### src/rtl/stage_sequencer.sv
// stage_sequencer: FETCH/DECODE/EXEC/MEM/WB control FSM with memory timeout and retire counter.
// Strobes fire in the cycle a state exits and are gated by stall_i; request levels follow the state.
// Optional STAGE_SEQ_ILLEGAL_TRAP_EN: unknown opcodes trap to HALT and raise a sticky illegal_o.

`ifndef DECODE_R_TYPE
`define DECODE_R_TYPE 7'b0110011
`endif
`ifndef DECODE_I_TYPE
`define DECODE_I_TYPE 7'b0010011
`endif
`ifndef DECODE_L_TYPE
`define DECODE_L_TYPE 7'b0000011
`endif
`ifndef DECODE_S_TYPE
`define DECODE_S_TYPE 7'b0100011
`endif

module stage_sequencer #(
  parameter int CNT_W       = 32,
  parameter int MEM_TIMEOUT = 16
) (
  input  logic             clk,
  input  logic             reset,
  input  logic             start_i,
  input  logic             stall_i,
  input  logic [31:0]      ir_i,
  input  logic             imem_ack_i,
  input  logic             dmem_ack_i,
  output logic             fetch_req_o,
  output logic             ir_load_o,
  output logic             decode_en_o,
  output logic             exec_en_o,
  output logic             dmem_req_o,
  output logic             dmem_we_o,
  output logic             wd_q_readin_o,
  output logic             rf_we_o,
  output logic             pc_load_o,
  output logic [2:0]       state_o,
  output logic [CNT_W-1:0] retire_cnt_o,
  output logic             fault_o
`ifdef STAGE_SEQ_ILLEGAL_TRAP_EN
  ,
  output logic             illegal_o
`endif
);

  typedef enum logic [2:0] {
    S_IDLE   = 3'd0,
    S_FETCH  = 3'd1,
    S_DECODE = 3'd2,
    S_EXEC   = 3'd3,
    S_MEM    = 3'd4,
    S_WB     = 3'd5,
    S_HALT   = 3'd6
  } state_t;

  localparam int TMO_W = $clog2(MEM_TIMEOUT);
  localparam logic [TMO_W-1:0] TMO_LAST = TMO_W'(MEM_TIMEOUT - 1);

  state_t           state;
  logic [TMO_W-1:0] tmo;
  logic             ack_pend;
  logic             mem_we;

  logic [6:0] opcode;
  logic       op_ri, op_l, op_s, op_unknown;
  logic       waiting, ack_in, ack_seen, ack_take, tmo_hit, run, wb_fire;
  logic       unused_ir;

  assign unused_ir = ^ir_i[31:7];

  // Opcode steering and memory-handshake qualification for the current state
  always_comb begin
    opcode     = ir_i[6:0];
    op_ri      = (opcode == `DECODE_R_TYPE) || (opcode == `DECODE_I_TYPE);
    op_l       = (opcode == `DECODE_L_TYPE);
    op_s       = (opcode == `DECODE_S_TYPE);
    op_unknown = !(op_ri || op_l || op_s);
    run        = !stall_i;
    waiting    = (state == S_FETCH) || (state == S_MEM);
    ack_in     = 1'b0;
    if (state == S_FETCH)    ack_in = imem_ack_i;
    else if (state == S_MEM) ack_in = dmem_ack_i;
    ack_seen   = ack_in || ack_pend;
    ack_take   = waiting && ack_seen && run;
    // Timeout is evaluated even under stall so a dead bus still faults; any ack wins.
    tmo_hit    = waiting && !ack_seen && (tmo == TMO_LAST);
    wb_fire    = (state == S_WB) && run;
  end

  // Output decode from the state register; strobes only in the exiting, unstalled cycle
  always_comb begin
    state_o       = state;
    fetch_req_o   = (state == S_FETCH);
    ir_load_o     = (state == S_FETCH) && ack_take;
    decode_en_o   = (state == S_DECODE) && run;
    exec_en_o     = (state == S_EXEC) && run;
    dmem_req_o    = (state == S_MEM);
    dmem_we_o     = (state == S_MEM) && mem_we;
    wd_q_readin_o = wb_fire;
    rf_we_o       = wb_fire;
    pc_load_o     = wb_fire || ((state == S_MEM) && ack_take && mem_we);
`ifndef STAGE_SEQ_ILLEGAL_TRAP_EN
    // Unknown opcode retires as a NOP straight out of EXEC
    if ((state == S_EXEC) && run && op_unknown) pc_load_o = 1'b1;
`endif
  end

  // Sequencer state, timeout counter, pending ack, retire counter and sticky flags
  always_ff @(posedge clk or posedge reset) begin
    if (reset) begin
      state        <= S_IDLE;
      tmo          <= '0;
      ack_pend     <= 1'b0;
      mem_we       <= 1'b0;
      retire_cnt_o <= '0;
      fault_o      <= 1'b0;
`ifdef STAGE_SEQ_ILLEGAL_TRAP_EN
      illegal_o    <= 1'b0;
`endif
    end else begin
      // tmo saturates while waiting and idles at zero elsewhere; transitions zero it below
      if (!waiting)              tmo <= '0;
      else if (tmo != TMO_LAST)  tmo <= tmo + TMO_W'(1);
      if (waiting && stall_i && ack_in) ack_pend <= 1'b1;
      if (pc_load_o) retire_cnt_o <= retire_cnt_o + CNT_W'(1);

      case (state)
        S_IDLE: begin
          if (start_i) state <= S_FETCH;
        end
        S_FETCH: begin
          if (ack_take) begin
            state    <= S_DECODE;
            tmo      <= '0;
            ack_pend <= 1'b0;
          end else if (tmo_hit) begin
            state    <= S_HALT;
            tmo      <= '0;
            fault_o  <= 1'b1;
          end
        end
        S_DECODE: begin
          if (run) state <= S_EXEC;
        end
        S_EXEC: begin
          if (run) begin
            if (op_ri) begin
              state  <= S_WB;
            end else if (op_l) begin
              state  <= S_MEM;
              mem_we <= 1'b0;
            end else if (op_s) begin
              state  <= S_MEM;
              mem_we <= 1'b1;
            end else begin
`ifdef STAGE_SEQ_ILLEGAL_TRAP_EN
              state     <= S_HALT;
              illegal_o <= 1'b1;
`else
              state     <= S_FETCH;
`endif
            end
          end
        end
        S_MEM: begin
          if (ack_take) begin
            state    <= mem_we ? S_FETCH : S_WB;
            tmo      <= '0;
            ack_pend <= 1'b0;
          end else if (tmo_hit) begin
            state    <= S_HALT;
            tmo      <= '0;
            fault_o  <= 1'b1;
          end
        end
        S_WB: begin
          if (run) state <= S_FETCH;
        end
        S_HALT: begin
          state <= S_HALT;
        end
        default: begin
          state <= S_IDLE;
        end
      endcase
    end
  end

endmodule

### config.mk
export PLATFORM = asap7
export DESIGN_NAME = stage_sequencer
export DESIGN_NICKNAME = d
export VERILOG_FILES = /design/src/rtl/stage_sequencer.sv
export SDC_FILE = /design/constraint.sdc
export NUM_CORES = 1
export LEC_CHECK = 0
export ABC_CLOCK_PERIOD_IN_PS = 280
export BUFFER_PORTS_ARGS = -buffer_cell BUFx2_ASAP7_75t_R
export CORE_MARGIN = 1.2
export CORE_UTILIZATION = 54
export CORNER = BC
export DETAILED_ROUTE_END_ITERATION = 8
export PLACE_DENSITY = 0.93
export SLEW_MARGIN = 0
export SYNTH_ARGS = -nofsm -noshare
export SYNTH_HDL_FRONTEND = slang
export SYNTH_SLANG_ARGS = --single-unit
### constraint.sdc
# times in ps, capacitances in fF
create_clock -name clk -period 280 [get_ports clk]
set_input_delay 70 -clock clk [delete_from_list [all_inputs] [get_ports clk]]
set_output_delay 70 -clock clk [all_outputs]
set_load 2 [all_outputs]
==> reports/metrics.cfg, run 1 <==
[outcome]
status=finished clean

[worst_setup_path]
cp_common_cell=OA211x2
crit_end=ir_load_o
worstPathCellList=BUFx3 -> OA211x2 -> OA211x2 -> AND2x2 -> BUFx2
cp_slowest_cell=DFFASRHQNx1
worstPathRequired_ps=210
start_kind=flop
r2r_end=retire_cnt_o[12]
crit_arrival_ps=205
crit_type=reg -> out
end_kind=output port
cp-startpoint=state_o[0]
rrSetupSlack_ps=58
cp_max_fo=11
r2r-start=state_o[0]
slowest_delay_ps=48
ff2ff_path_depth=7

[placed_design]
dp_slack_ps=14.6
hpwlAfterDp_um=536
dp_cells=420
io_buffers=57
routabilityCongestion=0.543
place_area_um2=45.5

[synthesis]
yosysTopAreaCell=DFFASRHQNx1
ys_warn_count=1
yosys-top-cells-area=DFFASRHQNx1, XNOR2x1, OA211x2
synth_top_area_share_pct=41.4
synthArstFlopShare_pct=100
ys_seq_area_share_pct=41.4
synthFlopType=DFFASRHQNx1
avgSynthCellArea_um2=0.143
synth.ff_latch_count=42
syn-instance-count=268
synth_commonest_cells=INVx1, DFFASRHQNx1, XNOR2x1, OA211x2, NOR2x1
synth_area_um2=38.4
yosysMostFrequentCell=INVx1
yosysUniqueCellTypes=32

[power_and_ir_drop]
combPwrFrac_pct=49.9
switching_share_pct=40.6
p_int_w=0.000667
power_w=0.00112
ir_drop_uv=5450
powerDensity_nw_per_um2=23800
power.share.clock_pct=12.9
p_seq_share_pct=37.2
p_sw_w=0.000456
leakage_nw=28.0

[clock_tree]
cts_root_buf=BUFx2
tritoncts=built
clk_pin_slew_ps=28
cts_sinks=42
cts-htree-levels=2
clockBufferDepth=2
clk_latency_ps=40
cts_buffers=5

[routing]
wire_per_inst_um=1.67
ant_nets=0
wl_um=726
viasPerCell=6.27
firstDrtPassIters=4
vias=2735
drt_iter0_markers=97
route.detailed.drc=0

[final_layout]
area_growth_pct=22.7
final_cell_area_um2=47.1
nets=413
antenna_cells=0
final_cells=436
final.fill_count=359
drive_above_1_share_pct=37.0

[sta]
final.setup.worst_slack_ps=5.16
setup_violations=0
relSlewSlack_pct=67.8
timing.final.crit_share_pct=98.2
slew_violations=0
skew_ps=3.77
whs_ps=39.7
hold_viol=0
period_needed_ps=275
worstMarginPinSlew_ps=103
max_freq_ghz=3.64

[global_routing]
groute.usage.overall_pct=7.55
grt_pass1_wl_um=1220
grt-ovfl-total=0
first_global_vias=2628
grt_max_degree=43

[floorplan]
ioPinCount=83
fp.dieH_um=10.8
coreArea_um2=67.8
fp.dieW_um=10.8
fp.dieArea_um2=117
initial_utilization_pct=56.7
num_rows=30

[job]
maxCapViolations=0

[worst_hold_path]
hold_path_class=reg -> reg

## routing by layer
metal	part of all wire, %	wire length, um	track usage [%]	vias to the layer above
M4	10	73	3.09	31
M1	-	-	-	1014
M2	33	243	15.9	1492
M7	0	0	0	-
M3	53	388	15.8	198
M6	0	0	0	0
M5	2.8	20	1.93	0
## flip-flops by register name, summed over array words and instances (netlist names)
name,count
tmo,4
mem_we,1
retire_cnt_o,32
state_o,3
ack_pend,1
fault_o,1
## logic make-up (layout without fill, tap and decap cells)
| group | after synthesis | after routing | share of synthesized area [%] |
|---|---|---|---|
| AO/OA/AOI/OAI | 57 | 57 | 17.4 |
| XOR/XNOR | 32 | 32 | 14.5 |
| buffers and inverters | 66 | 133 | 9.56 |
| flip-flops | 42 | 42 | 41.4 |
| other | 1 | 42 | 0.114 |
| AND/OR/NAND/NOR | 70 | 70 | 17.0 |
## how the worst min path moves through the flow
stage,startpoint,cells past startpoint,slack [ps],endpoint
finish,retire_cnt_o[31],1,40,retire_cnt_o[31]
global route,ir_i[5],2,40,mem_we
CTS,retire_cnt_o[31],1,40,retire_cnt_o[31]
detailed placement,retire_cnt_o[31],1,40,retire_cnt_o[31]
global placement,retire_cnt_o[31],1,39,retire_cnt_o[31]
floorplan,retire_cnt_o[31],1,38,retire_cnt_o[31]
## placed cells by master, fill, tap and decap left out, types with 2 or more instances in the layout
master        n
OR2x2         2
OR3x1        16
OA211x2      28
AND2x2        6
TIEHIx1      42
OA21x2       13
DFFASRHQNx1  42
OR4x1        11
AO21x1        2
BUFx2        62
OR5x1         3
NAND2x1       6
AOI21x1       2
OAI21x1       5
AND3x1        6
AO221x1       2
NOR2x1       17
XNOR2x2       2
BUFx8         3
INVx1        50
XNOR2x1      30
BUFx3        14
## area by class of cell
| class | instances | area (um2) | area share (%) |
|---|---|---|---|
| timing repair buffer | 72 | 5.53 | 11.7 |
| tie | 42 | 1.84 | 3.90 |
| multi-input combinational | 159 | 18.8 | 39.9 |
| inverter | 53 | 2.42 | 5.14 |
| tap | 60 | 1.75 | 3.71 |
| clock buffer | 8 | 0.889 | 1.89 |
| sequential | 42 | 15.9 | 33.8 |
## power groups by stage
stage / clock network, W / logic (W) / registers [W]
2_1_floorplan: 0 / 0.000435 / 0.000411
3_3_place_gp: 0 / 0.000518 / 0.000427
3_5_place_dp: 0 / 0.000528 / 0.000429
4_1_cts: 0.000145 / 0.000549 / 0.000417
5_1_grt: 0.000152 / 0.000585 / 0.000424
6_report: 0.000145 / 0.000561 / 0.000418
## per-stage QoR
step	util [%]	setup TNS, ps
floorplan	-	0
global placement	67.1	0
detailed placement	67.1	0
CTS	69.1	0
global route	69.5	-1.15
finish	69.5	0
## critical path, delay by kind of cell, from the launching register on
family,cells,cell delay (ps)
AOI/OAI and AO/OA,2,59
buffers and inverters,2,39
DFF,1,48
and+or+nand+nor,1,17
## timing repair
| item | CTS | global route |
|---|---|---|
| gates cloned | 0 | 0 |
| setup buffers | 5 | 3 |
| gates resized for setup | 0 | 1 |
| hold buffers | 0 | 0 |
| endpoints found under the setup margin | 2 | 2 |
| pin swaps | 1 | 1 |
Note: power is estimated with default switching activity, not from simulation.
==> run 2: changes to the inputs <==
--- a/config.mk
+++ b/config.mk
@@ -7,7 +7,7 @@
 export LEC_CHECK = 0
 export ABC_CLOCK_PERIOD_IN_PS = 280
 export BUFFER_PORTS_ARGS = -buffer_cell BUFx2_ASAP7_75t_R
-export CORE_MARGIN = 1.2
+export CORE_MARGIN = 0.75
 export CORE_UTILIZATION = 54
 export CORNER = BC
 export DETAILED_ROUTE_END_ITERATION = 8
==> run 2 against run 1 <==
Against the previous run:
- design area unchanged
- register-to-register slack got worse by 6 ps
- final cell count unchanged
- global-route usage increased by 1.2 points
- hold slack improved by 0.093 ps
- critical path type unchanged
- largest cell class unchanged
- highest routed layer unchanged
==> reports/metrics.cfg, run 2 (synthesis results as in run 1) <==
[final_layout]
final_common_cell=BUFx2
largest_reg_flops=32  ; unchanged
area_growth_pct=22.7  ; unchanged
nets=411  ; -0.48%
regMostFlops=retire_cnt_o
final_cells=436  ; unchanged
drive_above_1_share_pct=36.9  ; -0.070 points
antenna_cells=0  ; unchanged
final_cell_mix=BUFx2, INVx1, DFFASRHQNx1, TIEHIx1, XNOR2x1

[worst_hold_path]
worstHoldStart=retire_cnt_o[31]
min_to=retire_cnt_o[31]
hold_depth=1  ; unchanged
hold_path_class=reg -> reg

[routing]
route.detailed.drc=0  ; unchanged
wire_per_inst_um=1.56  ; -6.3%
drt_iter0_markers=68  ; -30%
wl_um=680  ; -6.3%
ant_nets=0  ; unchanged
topRoutingLayerUsed=M5
viasPerCell=6.27  ; unchanged
vias=2735  ; unchanged
wl_m4_um=69  ; -5.5%
routed-wl-m3_um=359  ; -7.5%
drt-m2-wl_um=234  ; -3.7%
firstDrtPassIters=4  ; unchanged

[worst_setup_path]
ff2ff_path_depth=5  ; -2
worstPathRequired_ps=210  ; about the same
crit_type=reg -> out
r2r-start=state_o[1]
worstPathCellList=BUFx3 -> BUFx3 -> OA211x2 -> AND2x2 -> BUFx2
crit_buf_inv=3  ; +1
r2r_end=retire_cnt_o[12]
path_delay_family=flip-flops
cp_slowest_cell=DFFASRHQNx1
end_kind=output port
start_kind=flop
rrSetupSlack_ps=52  ; -6 ps
cp_max_fo=6  ; -5
slowest_delay_ps=59  ; +11 ps
crit_arrival_ps=201  ; -3 ps
cp_common_cell=BUFx3

[power_and_ir_drop]
leakage_nw=28.0  ; +0.17%
powerDensity_nw_per_um2=23700  ; -0.72%
ir_drop_uv=5170  ; -5.2%

[global_routing]
groute.usage.overall_pct=8.77  ; +1.2 points
grt_pass1_wl_um=1140  ; -6.3%
grt-ovfl-total=0  ; unchanged
grt_max_degree=43  ; unchanged
first_global_vias=2604  ; -0.91%

[placed_design]
io_buffers=57  ; unchanged
dp_cells=422  ; +0.48%
routabilityCongestion=0.537  ; -1.1%
hpwlAfterDp_um=503  ; -6.1%

[clock_tree]
cts_root_buf=BUFx2
cts_buffers=5  ; unchanged
clk_latency_ps=40  ; about the same
clk_pin_slew_ps=28  ; about the same
cts-htree-levels=2  ; unchanged
cts_sinks=42  ; unchanged
tritoncts=built
clockBufferDepth=2  ; unchanged

[sta]
worstMarginPinSlew_ps=94.3  ; -8.69 ps
period_needed_ps=271  ; -3.40 ps
tns_ps=0  ; unchanged
skew_ps=3.98  ; +0.210 ps
hold_viol=0  ; unchanged
slew_violations=0  ; unchanged
relSlewSlack_pct=70.5  ; +2.7 points
rsz0062_at_grt=false
setup_violations=0  ; unchanged
max_freq_ghz=3.68  ; +1.3%
timing.final.crit_share_pct=96.9  ; -1.2 points

[floorplan]
ioPinCount=83  ; unchanged
coreArea_um2=70.5  ; +4.0%
initial_utilization_pct=54.5  ; -2.2 points
fp.dieW_um=9.93  ; -8.3%
fp.dieH_um=9.93  ; -8.3%
fp.dieArea_um2=98.7  ; -16%
num_rows=31  ; +3.3%

[outcome]
status=finished clean

[job]
maxCapViolations=0  ; unchanged

==> run 2: changes by cell type in the layout (fill, tap and decap cells not counted) <==
cell / delta
BUFx3: -3
BUFx8: -2
AND3x1: -1
AND3x2: +1
BUFx12: +1
BUFx4f: +1
BUFx6f: +1
INVx2: +1
INVx3: -1
OR2x4: -1
OR2x6: +1
==> run 2: worst max-delay path by stage <==
stage | cells after the start | slack, ps | startpoint | end
floorplan | 4 | 35 | ir_i[0] | pc_load_o
global placement | 6 | 15 | stall_i | pc_load_o
detailed placement | 6 | 14 | stall_i | pc_load_o
CTS | 4 | 0.4 | state_o[1] | pc_load_o
global route | 5 | 2 | state_o[1] | ir_load_o
finish | 5 | 9 | state_o[1] | ir_load_o
==> run 2: worst reg2reg max path: cells and delay by family (launching register included) <==
family                 cells  stage delay [ps]
flip-flops                 1               59
buffers and inverters      1               30
XOR/XNOR                   1               21
AO/OA/AOI/OAI              3              106
==> run 2: final cells by class <==
type,instances,area [um2]
tie cells,42,1.84
clock buffers,8,0.846
repair buffers,70,5.45
flip-flops and latches,42,15.9
inverters,53,2.41
well taps,62,1.81
multi-input cells,159,18.9
fillers,358,23.4
==> run 2: metal layers <==
layer	GRT usage [%]	vias to the layer above
M1	-	1008
M4	3.27	27
M5	2.16	0
M2	18.5	1524
M6	0	0
M7	0	-
M3	18.8	176
==> run 2: stage by stage <==
stage	instance area (um2)	setup slack [ps]	hold slack (ps)	total power (W)	utilization, %
finish	47.1	8.56	39.8	0.00111	66.8
CTS	46.8	0.371	40.0	0.00111	66.4
global placement	45.5	15.1	39.3	0.000945	64.6
floorplan	40.2	34.6	38.3	0.000845	-
global route	47.1	1.60	39.1	0.00115	66.8
detailed placement	45.5	14.1	39.8	0.000955	64.6
==> run 2: report_power, final <==
part	total [W]	switching [W]	internal [W]
sequential	0.000422	0.000106	0.000315
combinational	0.000552	0.000271	0.000280
clock	0.000141	0.0000724	0.0000689
==> run 2: what timing repair did <==
| item | in CTS | in global routing |
|---|---|---|
| hold buffers | 0 | 0 |
| setup buffers | 4 | 2 |
| gates resized for setup | 1 | 4 |
| hold endpoints to repair | 0 | 0 |
| cloned | 0 | 0 |
| pin swaps | 0 | 5 |
| setup endpoints to repair | 2 | 2 |
==> run 3: changes to the inputs <==
--- a/config.mk
+++ b/config.mk
@@ -5,11 +5,12 @@
 export SDC_FILE = /design/constraint.sdc
 export NUM_CORES = 1
 export LEC_CHECK = 0
-export ABC_CLOCK_PERIOD_IN_PS = 280
+export ABC_CLOCK_PERIOD_IN_PS = 253
 export BUFFER_PORTS_ARGS = -buffer_cell BUFx2_ASAP7_75t_R
 export CORE_MARGIN = 0.75
 export CORE_UTILIZATION = 54
 export CORNER = BC
+export CTS_CLUSTER_DIAMETER = 20
 export DETAILED_ROUTE_END_ITERATION = 8
 export PLACE_DENSITY = 0.93
 export SLEW_MARGIN = 0
==> constraint.sdc (replaced) <==
# times in ps, capacitances in fF
create_clock -name clk -period 253 [get_ports clk]
set_input_delay 63.25 -clock clk [delete_from_list [all_inputs] [get_ports clk]]
set_output_delay 63.25 -clock clk [all_outputs]
set_load 2 [all_outputs]
==> run 3 against run 2 <==
Against the previous run:
- the run now ends with negative setup slack unresolved
- power increased by 15%
- hold slack got worse by 4.7 ps
- critical path depth increased by 1
- design area increased by 3.1%
- highest routed layer unchanged
- setup slack got worse by 13 ps
- combinational power increased by 19%
- first-iteration DRC count increased by 28%
==> reports/metrics.cfg, run 3 (synthesis results as in run 1) <==
[final_layout]
final_cell_mix=BUFx2, INVx1, DFFASRHQNx1, TIEHIx1, XNOR2x1
largest_reg_flops=32  ; unchanged
area_growth_pct=26.5
final_common_cell=BUFx2
drive_above_1_share_pct=39.2  ; +2.3 points
final_util_pct=68.9  ; +2.1 points
antenna_cells=0  ; unchanged
nets=425  ; +3.4%
regMostFlops=retire_cnt_o

[floorplan]
coreArea_um2=70.5  ; unchanged
initial_utilization_pct=54.5  ; unchanged
ioPinCount=83  ; unchanged
fp.dieArea_um2=98.7  ; unchanged
num_rows=31  ; unchanged
fp.dieW_um=9.93  ; unchanged
fp.dieH_um=9.93  ; unchanged

[clock_tree]
clk_pin_slew_ps=28  ; about the same
tritoncts=built
cts_buffers=5  ; unchanged
cts_sinks=42  ; unchanged
clk_latency_ps=40  ; about the same
cts-htree-levels=2  ; unchanged
cts_hold_buf=0  ; unchanged
clockBufferDepth=2  ; unchanged
cts_root_buf=BUFx2

[power_and_ir_drop]
ir_drop_uv=5930  ; +15%
power.share.clock_pct=13.0  ; +0.3 points
p_int_w=0.000767  ; +15%
combPwrFrac_pct=51.1  ; +1.6 points
leakage_nw=29.6  ; +5.6%
p_seq_share_pct=35.9  ; -1.9 points
powerDensity_nw_per_um2=26400  ; +11%
switching_share_pct=40.1  ; -0.28 points
p_sw_w=0.000514  ; +14%

[sta]
relSlewSlack_pct=69.6  ; -0.92 points
slew_violations=0  ; unchanged
hold_viol=0  ; unchanged
setup_violations=2  ; +2
whs_ps=35.1  ; -4.71 ps
period_needed_ps=257
worstMarginPinSlew_ps=97.3  ; +2.95 ps
skew_ps=3.63  ; -0.350 ps
timing.final.crit_share_pct=102
max_freq_ghz=3.88
final.setup.worst_slack_ps=-4.50  ; -13.1 ps
rsz0062_at_grt=true

[routing]
firstDrtPassIters=4  ; unchanged
vias=2812  ; +2.8%
wire_per_inst_um=1.62  ; +3.6%
drt_iter0_markers=87  ; +28%
ant_nets=0  ; unchanged
viasPerCell=6.25  ; -0.38%
wl_um=727  ; +6.9%
route.detailed.drc=0  ; unchanged

[global_routing]
first_global_vias=2833  ; +8.8%
gr-usage-m3_pct=20.8  ; +2.1 points
grtUsagem4_pct=3.06  ; -0.21 points
groute.usage.overall_pct=9.54  ; +0.77 points
grt_pass1_wl_um=1250  ; +9.5%
grt-ovfl-total=0  ; unchanged
grt_use_m2_pct=20.4  ; +1.8 points
grt_max_degree=43  ; unchanged
grt.busiest_layer=M3

[worst_setup_path]
crit_arrival_ps=194  ; -7 ps
crit_type=reg -> out
ff2ff_path_depth=6  ; +1
crit_end=ir_load_o
rrSetupSlack_ps=30  ; -22 ps
start_kind=flop
cp.depth=6  ; +1
worstPathRequired_ps=190  ; -20 ps
r2r-start=state_o[2]
worstPathCellList=BUFx6f -> INVx6 -> OA211x2 -> OA211x2 -> AND2x2 -> BUFx3
path_delay_family=compound AO/OA/AOI/OAI gates
cp_slowest_cell=DFFASRHQNx1
cp_max_fo=5  ; -1
crit_buf_inv=3  ; unchanged
end_kind=output port
cp-startpoint=state_o[2]
r2r_end=retire_cnt_o[12]
cp_common_cell=OA211x2
slowest_delay_ps=49  ; -10 ps

[job]
maxCapViolations=0  ; unchanged

[placed_design]
dp_slack_ps=5.04  ; -9.06 ps
routabilityCongestion=0.530  ; -1.3%
io_buffers=57  ; unchanged
hpwlAfterDp_um=506  ; +0.68%

[worst_hold_path]
hold_path_class=in -> reg

[outcome]
status=complete, but fails checks
violations=negative setup slack

## run 3: how the worst min path moves through the flow
stage | from | end | depth (start not counted)
6_report | ir_i[5] | mem_we | 2
5_1_grt | ir_i[5] | mem_we | 2
4_1_cts | ir_i[5] | mem_we | 2
3_5_place_dp | retire_cnt_o[31] | retire_cnt_o[31] | 1
3_3_place_gp | retire_cnt_o[31] | retire_cnt_o[31] | 1
2_1_floorplan | retire_cnt_o[31] | retire_cnt_o[31] | 1
## run 3: power by group through the flow
stage	Combinational [W]	Clock, W	Sequential (W)
2_1_floorplan	0.000481	0	0.000454
3_3_place_gp	0.000584	0	0.000472
3_5_place_dp	0.000593	0	0.000474
4_1_cts	0.000654	0.000167	0.000459
5_1_grt	0.000682	0.000173	0.000467
6_report	0.000655	0.000167	0.000459
## run 3: area by class of cell
class | instances | area [um2]
timing repair buffer | 84 | 6.75
tie | 42 | 1.84
clock buffer | 7 | 0.831
inverter | 53 | 2.42
clock inverter | 1 | 0.0729
multi-input combinational | 159 | 19.0
sequential | 42 | 15.9
fill | 336 | 21.9
tap | 62 | 1.81
## run 3: repair_timing
action                                  4_1_cts  5_1_grt
endpoints found under the setup margin        4        6
gates cloned                                  2        0
resized for setup                             9        1
pin swaps                                     8        2
setup buffers                                15        0
## run 3: through the flow
step | instances | cell area [um2] | TNS, ps | power (W)
floorplan | 309 | 40.2 | 0 | 0.000935
global placement | 426 | 45.9 | 0 | 0.00106
detailed placement | 426 | 45.9 | 0 | 0.00107
CTS | 451 | 48.6 | -3.68 | 0.00128
global route | 450 | 48.6 | -16.7 | 0.00132
finish | 450 | 48.6 | -6.73 | 0.00128
## run 3: per-layer routing
metal / vias to the layer above / wire length, um
M1: 1042 / -
M2: 1567 / 244
M3: 180 / 396
M4: 23 / 68
M5: 0 / 16
M6: 0 / 0
M7: - / 0
## run 3: worst register-to-register path, delay by kind of cell, from the launching register on
kind | cells | stage delay, ps
xor gates and xnor gates | 1 | 21
DFF | 1 | 49
and+or+nand+nor | 1 | 24
buffers and inverters | 2 | 47
AOI/OAI and AO/OA | 2 | 70
